$ cat src/rtl/valid_ready_hs.sv
// ---------------------------------------------------------------------------
// valid_ready_hs_pair: demonstration link for a valid/ready handshake.
//
// A master produces an incrementing byte stream. A slave applies a fixed,
// repeating backpressure pattern and captures every byte it accepts. A byte
// moves on a rising edge where m_valid and s_ready are both high.
//
// Ports (pair):
//   aclk    in   clock, all logic on the rising edge
//   rstn    in   synchronous reset, active HIGH (despite the name)
//   m_valid out  master payload valid (registered)
//   m_data  out  master payload, DATA_W bits
//   s_ready out  slave ready (registered, follows S_READY_PATTERN)
//   s_data  out  last payload accepted by the slave
//
// Parameters:
//   DATA_W          channel width
//   M_GAP           idle cycles the master inserts after each transfer (0..15)
//   S_READY_PATTERN slave ready bit for cycle i after reset is bit (i mod 8)
// ---------------------------------------------------------------------------

// ---------------------------------------------------------------------------
// master_ready_valid_hs: incrementing byte source.
//
//   state   | meaning
//   --------+---------------------------------------------------------------
//   ST_IDLE | reset state, m_valid low; left on the first edge out of reset
//   ST_SEND | m_valid high, m_data held until s_ready accepts it
//   ST_GAP  | m_valid low for M_GAP cycles after a transfer
//
// Ports:
//   aclk, rstn  clock / synchronous active-high reset
//   s_ready     in   ready from the slave
//   m_data      out  payload, increments by one on each transfer
//   m_valid     out  payload valid, decoded from the state register only
// ---------------------------------------------------------------------------
module master_ready_valid_hs #(
    parameter int DATA_W = 8,
    parameter int M_GAP  = 0
) (
    input  logic              aclk,
    input  logic              rstn,
    input  logic              s_ready,
    output logic [DATA_W-1:0] m_data,
    output logic              m_valid
);

    typedef enum logic [1:0] {
        ST_IDLE = 2'd0,
        ST_SEND = 2'd1,
        ST_GAP  = 2'd2
    } state_t;

    // Gap timer is a down-counter: loaded with M_GAP-1 on the transfer edge,
    // the master returns to SEND on the edge where it reads zero. That gives
    // exactly M_GAP cycles with m_valid low.
    localparam logic [3:0] GAP_LOAD = (M_GAP > 0) ? 4'(M_GAP - 1) : 4'd0;
    localparam bit         HAS_GAP  = (M_GAP > 0);

    state_t              r_state;
    state_t              w_state_nxt;
    logic [3:0]          r_gap_cnt;
    logic [3:0]          w_gap_cnt_nxt;
    logic [DATA_W-1:0]   r_data;
    logic                w_xfer;

    assign w_xfer = (r_state == ST_SEND) && s_ready;

    // State register
    always_ff @(posedge aclk) begin
        if (rstn) begin
            r_state   <= ST_IDLE;
            r_gap_cnt <= 4'd0;
            r_data    <= '0;
        end else begin
            r_state   <= w_state_nxt;
            r_gap_cnt <= w_gap_cnt_nxt;
            if (w_xfer) begin
                r_data <= r_data + DATA_W'(1);
            end
        end
    end

    // Next-state logic
    always_comb begin
        w_state_nxt   = r_state;
        w_gap_cnt_nxt = r_gap_cnt;
        case (r_state)
            ST_IDLE: begin
                w_state_nxt = ST_SEND;
            end
            ST_SEND: begin
                if (w_xfer && HAS_GAP) begin
                    w_state_nxt   = ST_GAP;
                    w_gap_cnt_nxt = GAP_LOAD;
                end
            end
            ST_GAP: begin
                if (r_gap_cnt == 4'd0) begin
                    w_state_nxt = ST_SEND;
                end else begin
                    w_gap_cnt_nxt = r_gap_cnt - 4'd1;
                end
            end
            default: begin
                w_state_nxt   = ST_IDLE;
                w_gap_cnt_nxt = 4'd0;
            end
        endcase
    end

    // Outputs: purely a function of registers, never of s_ready.
    always_comb begin
        m_valid = (r_state == ST_SEND);
        m_data  = r_data;
    end

endmodule

// ---------------------------------------------------------------------------
// slave_valid_ready_hs: patterned-backpressure sink.
//
// Ports:
//   aclk, rstn  clock / synchronous active-high reset
//   m_valid     in   valid from the master
//   m_data      in   payload from the master
//   s_ready     out  registered ready, S_READY_PATTERN[idx] each cycle
//   s_data      out  last accepted payload
// ---------------------------------------------------------------------------
module slave_valid_ready_hs #(
    parameter int           DATA_W          = 8,
    parameter logic [7:0]   S_READY_PATTERN = 8'hFF
) (
    input  logic              aclk,
    input  logic              rstn,
    input  logic              m_valid,
    input  logic [DATA_W-1:0] m_data,
    output logic              s_ready,
    output logic [DATA_W-1:0] s_data
);

    logic [2:0]        r_idx;
    logic              r_s_ready;
    logic [DATA_W-1:0] r_s_data;

    // Ready is deliberately independent of m_valid; it only walks the
    // pattern, so it may be high with nothing offered or low with a byte
    // pending.
    always_ff @(posedge aclk) begin
        if (rstn) begin
            r_idx     <= 3'd0;
            r_s_ready <= 1'b0;
            r_s_data  <= '0;
        end else begin
            r_s_ready <= S_READY_PATTERN[r_idx];
            r_idx     <= r_idx + 3'd1;
            if (m_valid && r_s_ready) begin
                r_s_data <= m_data;
            end
        end
    end

    assign s_ready = r_s_ready;
    assign s_data  = r_s_data;

endmodule

// ---------------------------------------------------------------------------
// valid_ready_hs_pair: master and slave wired back-to-back.
// ---------------------------------------------------------------------------
module valid_ready_hs_pair #(
    parameter int         DATA_W          = 8,
    parameter int         M_GAP           = 0,
    parameter logic [7:0] S_READY_PATTERN = 8'hFF
) (
    input  logic              aclk,
    input  logic              rstn,
    output logic              m_valid,
    output logic [DATA_W-1:0] m_data,
    output logic              s_ready,
    output logic [DATA_W-1:0] s_data
);

    logic              w_m_valid;
    logic [DATA_W-1:0] w_m_data;
    logic              w_s_ready;
    logic [DATA_W-1:0] w_s_data;

    master_ready_valid_hs #(
        .DATA_W (DATA_W),
        .M_GAP  (M_GAP)
    ) u_master (
        .aclk    (aclk),
        .rstn    (rstn),
        .s_ready (w_s_ready),
        .m_data  (w_m_data),
        .m_valid (w_m_valid)
    );

    slave_valid_ready_hs #(
        .DATA_W          (DATA_W),
        .S_READY_PATTERN (S_READY_PATTERN)
    ) u_slave (
        .aclk    (aclk),
        .rstn    (rstn),
        .m_valid (w_m_valid),
        .m_data  (w_m_data),
        .s_ready (w_s_ready),
        .s_data  (w_s_data)
    );

    assign m_valid = w_m_valid;
    assign m_data  = w_m_data;
    assign s_ready = w_s_ready;
    assign s_data  = w_s_data;

endmodule

$ cat config.mk
export PLATFORM = ihp-sg13g2
export DESIGN_NAME = valid_ready_hs_pair
export DESIGN_NICKNAME = d
export VERILOG_FILES = /design/src/rtl/valid_ready_hs.sv
export SDC_FILE = /design/constraint.sdc
export NUM_CORES = 1
export LEC_CHECK = 0
export BUFFER_PORTS_ARGS = -buffer_cell sg13g2_buf_2
export CORE_AREA = 18 18 81 84
export DETAILED_ROUTE_END_ITERATION = 8
export DIE_AREA = 0 0 99 102
export PLACE_DENSITY = 0.59
export RECOVER_POWER = 50
export SYNTH_ARGS = -nofsm -noshare
export SYNTH_HDL_FRONTEND = slang
export SYNTH_SLANG_ARGS = --single-unit
$ cat constraint.sdc
create_clock -name aclk -period 1 [get_ports aclk]
set_input_delay 0.05 -clock aclk [delete_from_list [all_inputs] [get_ports aclk]]
set_output_delay 0.05 -clock aclk [all_outputs]
set_load 0.02 [all_outputs]
==> reports/results.ini, run 1 <==
[timing]
rsz0062_at_grt=no
slew_headroom_pct=91.3
maxSlewViolCount=0
skew_ns=0.00373
hold_violations=0
hold-worst-slack_ns=0.303
fmax_mhz=1120
finalCritPeriodShare_pct=89.0
final.min_clock_period_ns=0.890
setup_viol=0
timing.setup.tns_ns=0
tightestPinTransition_ns=0.219
drv_fanout=0

[hold_path]
min_path_cells=2
worstHoldEndpoint=u_slave.s_data[5]
hp-class=flip-flop to flip-flop
hp-start=u_slave.s_data[5]

[worst_setup_path]
cp_slowest_cell=dfrbpq_1
r2r_setup_slack_ns=0.11
path_max_fanout=8
r2r-start=u_master.r_state[0]
start_kind=flip-flop
worstPathRequired_ns=1.07
crit_arrival_ns=0.96
crit_path_max_incr_delay_ns=0.22
critPathKind=flip-flop to flip-flop
worstPathCellList=nand4_1, buf_2, buf_1, or3_1, a21oi_1
worst_r2r_endpoint=u_master.m_data[4]
cp-end-kind=flip-flop
ff2ff_path_depth=5

[pwr]
combPwrFrac_pct=3.6
p_seq_share_pct=75.9
p_total_mw=1.30
ir_drop_v=0.00421
power.share.clock_pct=20.5
power_density_nw_per_um2=727
swShare_pct=15.3
power_switching_mw=0.199
intPower_mw=1.10
p_leak_nw=142

[final_layout]
fillerInstances=261
nets=127
final_core_util_pct=44.5
regArea_um2=884
antenna_cells=0
multi_input_area_um2=484
area_growth_pct=24.6
drive_gt1_share_pct=9.60

[synthesis]
yosys_warnings=1
yosys_most_used_dff=dfrbpq_1
synth_most_common_cell=dfrbpq_1
yosysSeqAreaShare_pct=61.6
ys_ff_latch=18
synth_cells=79
synth_top_cell_by_area=dfrbpq_1
syn_avg_cell_area_um2=18.1
synth_area_um2=1430
synth_common_cells=dfrbpq_1, nand2_1, a21oi_1
yosysUniqueCellTypes=18
synth_top_area_share_pct=61.6
synth_area_leaders=dfrbpq_1, nand2_1, a21oi_1, or3_1, o21ai_1

[floorplanning]
pin_count=20
start_util_pct=35.7
dieArea_um2=10100
core-area_um2=4010
placementRows=17
die_w_um=99
dieHeight_um=102
n_tap_cell=0

[drt]
wl_metal3_um=959
vias=638
drt_wl_total_mm=2.40
ant_nets=0
drt-vias-per-instance=5.10
wl_metal2_mm=1.40
drt_iter0_drc=17
drt_pass1_iterations=4
wl_per_cell_um=19.2
drc=0
wl_metal4_um=47

[grt]
grt_max_degree=9
track_usage_pct=3.79
grt_antenna_before_repair=0
grt_pass1_vias=680
grt_pass1_wl_mm=3.96
overflow=0

[clock_tree]
cts_setup_buffers=0
cts_inserted_buffers=5
cts-root-buf=buf_2
h-tree-depth=2
clk_latency_ns=0.19
cts.sinks=18
cts_tree=done
path_clk_slew_ns=0.06
cts_max_path_buffers=2

[flow_run]
max-cap-violations=0

[place]
gp_congestion=0.458
hpwl_mm=1.88
portBuffers=19

[outcome]
status=finished, final reports clean

[logic make-up after synthesis]
family | count (synthesis) | synth area share [%]
other | 1 | 0.507
AOI/OAI and AO/OA | 16 | 10.1
and+or+nand+nor | 32 | 19.4
DFF | 18 | 61.6
xor gates and xnor gates | 3 | 3.04
muxes | 1 | 1.27
buffers and inverters | 8 | 4.06
[timing repair]
item | in CTS | in global routing
resized for setup | 0 | 1
hold buffers | 1 | 0
endpoints found under the hold margin | 1 | 0
endpoints found under the setup margin | 0 | 1
[per-layer routing]
layer	track usage, %	up-vias	part of all wire (%)
Metal3	5.28	11	40
Metal5	0	-	0
Metal1	-	348	-
Metal4	0	0	2.0
Metal2	10.4	279	58
[sequential cells by signal (all words and copies together), names as in the netlist]
signal / cells
u_master.m_data: 8
u_master.r_state: 1
u_slave.s_ready: 1
u_slave.s_data: 8
[area by class of cell]
cell class                 instances  share of cell area (%)
multi-input combinational         52                    27.2
tie                               18                    7.32
inverter                           4                    1.22
clock buffer                       5                    2.54
sequential                        18                    49.5
timing repair buffer              26                    11.6
clock inverter                     2                   0.610
[power by group through the flow]
stage	clock [mW]	sequential [mW]	combinational (mW)
final	0.266	0.984	0.0468
after global routing	0.316	0.981	0.0538
after global placement	0	0.998	0.0461
after CTS	0.279	0.982	0.0489
after floorplan	0	1.00	0.0242
after detailed placement	0	0.999	0.0463
[how the worst max path moves through the flow]
stage | start | to | cells after the start
final | u_master.r_state[0] | u_master.m_data[4] | 5
after CTS | u_slave.s_ready | u_master.m_data[4] | 5
after detailed placement | u_slave.s_ready | u_master.m_data[4] | 5
after global placement | u_slave.s_ready | u_master.m_data[4] | 5
after floorplan | u_slave.s_ready | u_master.m_data[7] | 4
after global routing | u_master.r_state[0] | u_master.m_data[4] | 5
[critical path: cells and delay by family, from the launching register on]
kind                   cells  cell delay, ns
AO/OA/AOI/OAI              1            0.07
buffers and inverters      2            0.24
flip-flops                 1            0.22
AND/OR/NAND/NOR            2            0.24
[through the flow]
step / area (µm²) / setup slack, ns / std cells
final: 1780 / 0.110 / 125
after global routing: 1780 / 0.0111 / 125
after CTS: 1810 / 0.0921 / 125
after detailed placement: 1740 / 0.112 / 117
after global placement: 1740 / 0.139 / 117
after floorplan: 1550 / 0.120 / 96
[layout by cell type, fill, tap and decap left out, types with 2 or more instances in the layout]
cell / netlist / final
xnor2_1: 2 / 2
a21oi_1: 12 / 12
buf_2: 0 / 10
nand3_1: 2 / 2
nor2_1: 4 / 4
nand4_1: 2 / 2
tiehi: 1 / 18
or3_1: 4 / 4
inv_1: 4 / 6
o21ai_1: 4 / 4
dfrbpq_1: 18 / 17
nand2_1: 17 / 17
buf_1: 3 / 20
Power figures use the tool's default switching activity.
==> run 2: changes to the inputs <==
Settings changed: ABC_AREA from default to 1.
==> run 2 against run 1 <==
Routed wire length up 2.6%. Sequential power up 1%. Combinational power up 33%. Cell area down 2.0%. First-iteration DRC count rose to 3.1 times the previous value. Critical path depth down 1. Clock skew up 0.0034 ns. Global-route usage up 0.094 points. Non-clock buffer count down 3. Setup slack worse by 0.019 ns. Critical endpoint unchanged.
==> reports/results.ini, run 2 <==
[outcome]
status=finished, final reports clean

[synthesis]
synth_most_common_cell=dfrbpq_1
yosysUniqueCellTypes=18  ; unchanged
synth_cells=82  ; +3.8%
synth_area_leaders=dfrbpq_1, a21oi_1, nand2_1, nor2_1, nor3_1
synthMuxAreaShare_pct=0  ; -1.3 points
yosys_most_used_dff=dfrbpq_1
yosys.area_share.simple_pct=21.4  ; +2.0 points
synth_area_um2=1420  ; -0.63%
ys_ff_latch=18  ; unchanged
yosysSeqAreaShare_pct=62.0  ; +0.39 points
synth-xor-area-share_pct=0  ; -3.0 points
syn_avg_cell_area_um2=17.3  ; -4.3%
synth_compound_area_share_pct=9.57  ; -0.57 points
yosys_warnings=1  ; unchanged
synth_top_area_share_pct=62.0  ; +0.39 points
synth_common_cells=dfrbpq_1, nand2_1, a21oi_1
synth_top_cell_by_area=dfrbpq_1
synth_comb_area_leader=simple AND/OR/NAND/NOR gates

[pwr]
p_total_mw=1.32  ; +1.6%
power_density_nw_per_um2=754  ; +3.7%
ir_drop_v=0.00279  ; -34%
p_leak_nw=144  ; +1.4%
swShare_pct=15.8  ; +0.45 points
power.share.clock_pct=19.8  ; -0.7 points
combPwrFrac_pct=4.7  ; +1.1 points
p_seq_share_pct=75.5  ; -0.4 points
power_switching_mw=0.208  ; +4.6%
intPower_mw=1.11  ; +1.1%

[worst_setup_path]
crit_path_max_incr_delay_ns=0.23  ; about the same
start_kind=flip-flop
cp-end-kind=flip-flop
ff2ff_path_depth=4  ; -1
path_buf_inv=0  ; -2
worstPathCellList=nand3_1, nor2_1, a21oi_1, nor3_1
path_max_fanout=5  ; -3
worst_r2r_endpoint=u_master.m_data[4]
critPathLaunch=u_master.m_data[1]
crit_arrival_ns=0.97  ; about the same
critPathKind=flip-flop to flip-flop
cp.depth=4  ; -1
endpoint=u_master.m_data[4]
cp_slowest_cell=dfrbpq_1
r2r_setup_slack_ns=0.09  ; -0.02 ns
r2r-start=u_master.m_data[1]
cp_top_family=simple AND/OR/NAND/NOR gates
worstPathRequired_ns=1.06  ; about the same

[clock_tree]
cts_setup_buffers=0  ; unchanged
cts-root-buf=buf_2
cts_resized=0  ; unchanged
cts_hold_buf=0  ; -1
h-tree-depth=2  ; unchanged
cts_tree=done
cts_max_path_buffers=2  ; unchanged
clk_latency_ns=0.19  ; about the same
path_clk_slew_ns=0.05  ; about the same
cts.sinks=18  ; unchanged
cts_inserted_buffers=5  ; unchanged

[timing]
setup_viol=0  ; unchanged
finalCritPeriodShare_pct=90.9  ; +1.9 points
final.min_clock_period_ns=0.909  ; +0.0191 ns
hold-worst-slack_ns=0.0737  ; -0.229 ns
hold_violations=0  ; unchanged
maxSlewViolCount=0  ; unchanged
tightestPinTransition_ns=0.183  ; -0.0366 ns
fmax_mhz=1100  ; -2.1%
rsz0062_at_grt=no
timing.setup.tns_ns=0  ; unchanged
skew_ns=0.00716  ; +0.00343 ns
slew_headroom_pct=92.7  ; +1.5 points
timing.final.ws_setup_ns=0.0905  ; -0.0191 ns
drv_fanout=0  ; unchanged

[final_layout]
antenna_cells=0  ; unchanged
final_core_util_pct=43.6  ; -0.90 points
area_growth_pct=22.8
final_cell_area_um2=1750  ; -2.0%
final_cell_mix=buf_1, dfrbpq_1, tiehi
final_common_cell=buf_1
drive_gt1_share_pct=11.8  ; +2.2 points
fin_cells=127  ; +1.6%
nets=129  ; +1.6%
fillerInstances=268  ; +2.7%

[grt]
grt_pass1_vias=642  ; -5.6%
grt_antenna_before_repair=0  ; unchanged
grt_max_degree=9  ; unchanged
track_usage_pct=3.88  ; +0.094 points
grt_pass1_wl_mm=4.01  ; +1.3%
overflow=0  ; unchanged

[drt]
wl_per_cell_um=19.4  ; +1.0%
ant_nets=0  ; unchanged
drc=0  ; unchanged
vias=618  ; -3.1%
drt_iter0_drc=53  ; +36
drt_pass1_iterations=4  ; unchanged
drt-vias-per-instance=4.87  ; -4.7%
drt_wl_total_mm=2.47  ; +2.6%

[flow_run]
max-cap-violations=0  ; unchanged

[place]
gp_congestion=0.470  ; +2.6%
dp_cells=120  ; +2.6%
hpwl_mm=1.95  ; +3.9%
dp_slack_ns=0.115  ; +0.00247 ns
dpl_cell_area_um2=1720  ; -0.73%
portBuffers=19  ; unchanged

[floorplanning]
n_tap_cell=0  ; unchanged
core-area_um2=4010  ; unchanged
placementRows=17  ; unchanged
start_util_pct=35.5  ; -0.23 points
dieArea_um2=10100  ; unchanged
die_w_um=99  ; unchanged
pin_count=20  ; unchanged
dieHeight_um=102  ; unchanged

[hold_path]
hp-class=input port to flip-flop
min_path_cells=2  ; unchanged

-- run 2: changes by cell type in the layout (fill, tap and decap cells not counted), moves of 4 or more --
cell	delta
nor2_1	+5
nor3_1	+5
inv_1	+5
nand2_1	-5
or3_1	-4
nand2_2	+4
-- run 2: logic make-up (layout without fill, tap and decap cells) --
logic type             after synthesis  after routing
AOI/OAI and AO/OA                   15             15
buffers and inverters               12             40
DFF                                 18             18
other                                1             18
and+or+nand+nor                     36             36
-- run 2: layout make-up --
type / count / area, µm² / area share (%)
Clock buffer: 5 / 45.4 / 2.60
Clock inverter: 2 / 10.9 / 0.623
Inverter: 10 / 59.9 / 3.43
Timing Repair Buffer: 23 / 178 / 10.2
Sequential cell: 18 / 882 / 50.5
Multi-Input combinational cell: 51 / 441 / 25.2
Tie cell: 18 / 131 / 7.48
-- run 2: how the worst min path moves through the flow --
stage	start	endpoint	slack, ns
2_1_floorplan	u_slave.s_data[1]	s_data[1]	0.25
3_3_place_gp	rstn	u_master.r_state[0]	0.23
3_5_place_dp	rstn	u_master.r_state[0]	0.23
4_1_cts	rstn	u_slave.s_data[5]	0.02
5_1_grt	rstn	u_master.r_state[0]	0.08
6_report	rstn	u_master.r_state[0]	0.07
-- run 2: power by group through the flow --
stage	clock network [mW]	registers [mW]	logic, mW
2_1_floorplan	0	1.02	0.0331
3_3_place_gp	0	1.01	0.0660
3_5_place_dp	0	1.01	0.0658
4_1_cts	0.274	0.994	0.0660
5_1_grt	0.302	0.994	0.0711
6_report	0.261	0.995	0.0621
-- run 2: per-layer routing --
| metal | GRT usage, % | up-vias | routed length [µm] |
|---|---|---|---|
| Metal5 | 0 | - | 0 |
| Metal4 | 0 | 0 | 40 |
| Metal3 | 5.05 | 10 | 950 |
| Metal2 | 11.1 | 258 | 1480 |
| Metal1 | - | 350 | - |
-- run 2: worst reg2reg max path, delay by kind of cell (launching register included) --
kind             cells  stage delay (ns)
AND/OR/NAND/NOR      3             0.45
flip-flops           1             0.23
AO/OA/AOI/OAI        1             0.10
==> run 3: changes to the inputs <==
Settings changed: BUFFER_PORTS_ARGS -buffer_cell sg13g2_buf_2 to -buffer_cell sg13g2_buf_1, CORE_AREA 18 18 81 84 to default, CORE_UTILIZATION from default to 35, DIE_AREA 0 0 99 102 to default, PLACE_DENSITY 0.59 to 0.57.
==> run 3 against run 2 <==
Sequential share of layout area is 0.36 points lower. Routed wire length is 5.4% lower. Cell area is 0.73% higher.
==> reports/results.ini, run 3 (same netlist as run 2, synthesis figures left out) <==
[clock_tree]
cts_inserted_buffers=5  ; unchanged
cts-root-buf=buf_2
clk_latency_ns=0.19  ; about the same
cts_resized=0  ; unchanged
cts_tree=done
cts_max_path_buffers=2  ; unchanged
h-tree-depth=2  ; unchanged
path_clk_slew_ns=0.06  ; about the same
cts.sinks=18  ; unchanged

[floorplanning]
placementRows=16  ; -1
dieArea_um2=9750  ; -3.4%
dieHeight_um=98.8  ; -3.2%
core-area_um2=3830  ; -4.4%
die_w_um=98.8  ; -0.25%
n_tap_cell=0  ; unchanged
pin_count=20  ; unchanged
start_util_pct=37.1  ; +1.6 points

[drt]
drc=0  ; unchanged
wl_metal4_um=16  ; -60%
wl_metal3_mm=1.11  ; +17%
drt_pass1_iterations=3  ; -1
vias=609  ; -1.5%
wl_metal2_mm=1.21  ; -18%
drt-vias-per-instance=4.72  ; -3.0%
drt_wl_total_mm=2.33  ; -5.4%
ant_nets=0  ; unchanged
drt_iter0_drc=28  ; -47%
wl_per_cell_um=18.1  ; -6.9%

[timing]
maxSlewViolCount=0  ; unchanged
skew_ns=0.00819  ; +0.00103 ns
hold_violations=0  ; unchanged
finalCritPeriodShare_pct=91.9  ; +0.93 points
slew_headroom_pct=93.4  ; +0.64 points
setup_viol=0  ; unchanged
final.min_clock_period_ns=0.919  ; +0.00928 ns
drv_fanout=0  ; unchanged
fmax_mhz=1090  ; -1.0%
tightestPinTransition_ns=0.166  ; -0.0161 ns
rsz0062_at_grt=yes
hold-worst-slack_ns=0.291  ; +0.217 ns

[worst_setup_path]
cp_slowest_cell=dfrbpq_1
critPathKind=flip-flop to flip-flop
crit_top_cell=nor2_1
worstPathCellList=nand3_1, buf_1, nor3_1, nor2_1, nor2_1
path_max_fanout=5  ; unchanged
crit_arrival_ns=0.99  ; +0.02 ns
crit_path_max_incr_delay_ns=0.24  ; about the same
start_kind=flip-flop
worstPathRequired_ns=1.07  ; about the same
cp-end-kind=flip-flop
r2r_setup_slack_ns=0.08  ; about the same

[grt]
overflow=0  ; unchanged
grt_antenna_before_repair=0  ; unchanged
grt_pass1_wl_mm=3.84  ; -4.1%
grt_pass1_vias=643  ; +0.16%
track_usage_pct=3.94  ; +0.056 points
grt_max_degree=9  ; unchanged

[final_layout]
final_cell_mix=buf_1, dfrbpq_1, tiehi
area_growth_pct=23.7
final_cell_area_um2=1760  ; +0.73%
nets=131  ; +1.6%
regArea_um2=882  ; unchanged
fillerInstances=245  ; -8.6%
multi_input_area_um2=441  ; unchanged
final_common_cell=buf_1
drive_gt1_share_pct=9.30  ; -2.5 points
antenna_cells=0  ; unchanged

[pwr]
p_leak_nw=133  ; -7.6%
ir_drop_v=0.00315  ; +13%
p_total_mw=1.32  ; +0.17%
power_density_nw_per_um2=750  ; -0.55%

[place]
gp_congestion=0.471  ; +0.23%
portBuffers=19  ; unchanged
dpl_cell_area_um2=1680  ; -2.4%
hpwl_mm=1.85  ; -4.9%

[hold_path]
hp-class=flip-flop to flip-flop

[flow_run]
max-cap-violations=0  ; unchanged

[outcome]
status=finished, final reports clean

-- run 3: cell count changes in the layout (fill, tap and decap cells not counted) --
cell	delta
buf_4	-1
buf_2	-2
dlygate4sd3_1	+1
buf_1	+4
-- run 3: layer usage --
metal	up-vias	part of all wire, %	global-route usage (%)
Metal1	352	-	-
Metal2	253	52	8.93
Metal3	4	48	7.01
Metal4	0	0.69	0
Metal5	-	0	0
-- run 3: path summary, 6_finish.rpt --
path | from | cells past startpoint | end
max | u_master.m_data[0] | 5 | u_master.m_data[5]
min reg2reg | u_slave.s_data[1] | 2 | u_slave.s_data[1]
max reg2reg | u_master.m_data[0] | 5 | u_master.m_data[5]
min | u_slave.s_data[1] | 2 | u_slave.s_data[1]
-- run 3: cell type report --
class / count / area share, %
Multi-Input combinational cell: 51 / 25.1
Sequential cell: 18 / 50.1
Timing Repair Buffer: 25 / 10.8
Clock buffer: 5 / 2.58
Clock inverter: 2 / 0.619
Tie cell: 18 / 7.42
Inverter: 10 / 3.40
-- run 3: what timing repair did --
| action | 4_1_cts | 5_1_grt |
|---|---|---|
| setup endpoints to repair | 0 | 1 |
| setup buffers | 0 | 1 |
| endpoints found under the hold margin | 2 | 0 |
| hold buffers | 1 | 0 |
-- run 3: through the flow --
stage | TNS (ns) | worst slack (ns) | instances | util, %
CTS | 0 | 0.0656 | 128 | 45.8
global placement | 0 | 0.117 | 120 | 43.9
detailed placement | 0 | 0.0856 | 120 | 43.9
global route | -0.0472 | -0.0377 | 129 | 45.9
floorplan | 0 | 0.167 | 99 | -
finish | 0 | 0.0812 | 129 | 45.9
-- run 3: power by group --
group	internal [mW]	switching, mW	total, mW
registers	0.986	0.00765	0.994
logic	0.0175	0.0437	0.0612
clock network	0.105	0.159	0.265
total	1.11	0.211	1.32
-- run 3: critical path: cells and delay by family (launching register included) --
kind	cells	cell delay [ns]
buffers and inverters	1	0.11
and+or+nand+nor	4	0.45
DFF	1	0.24
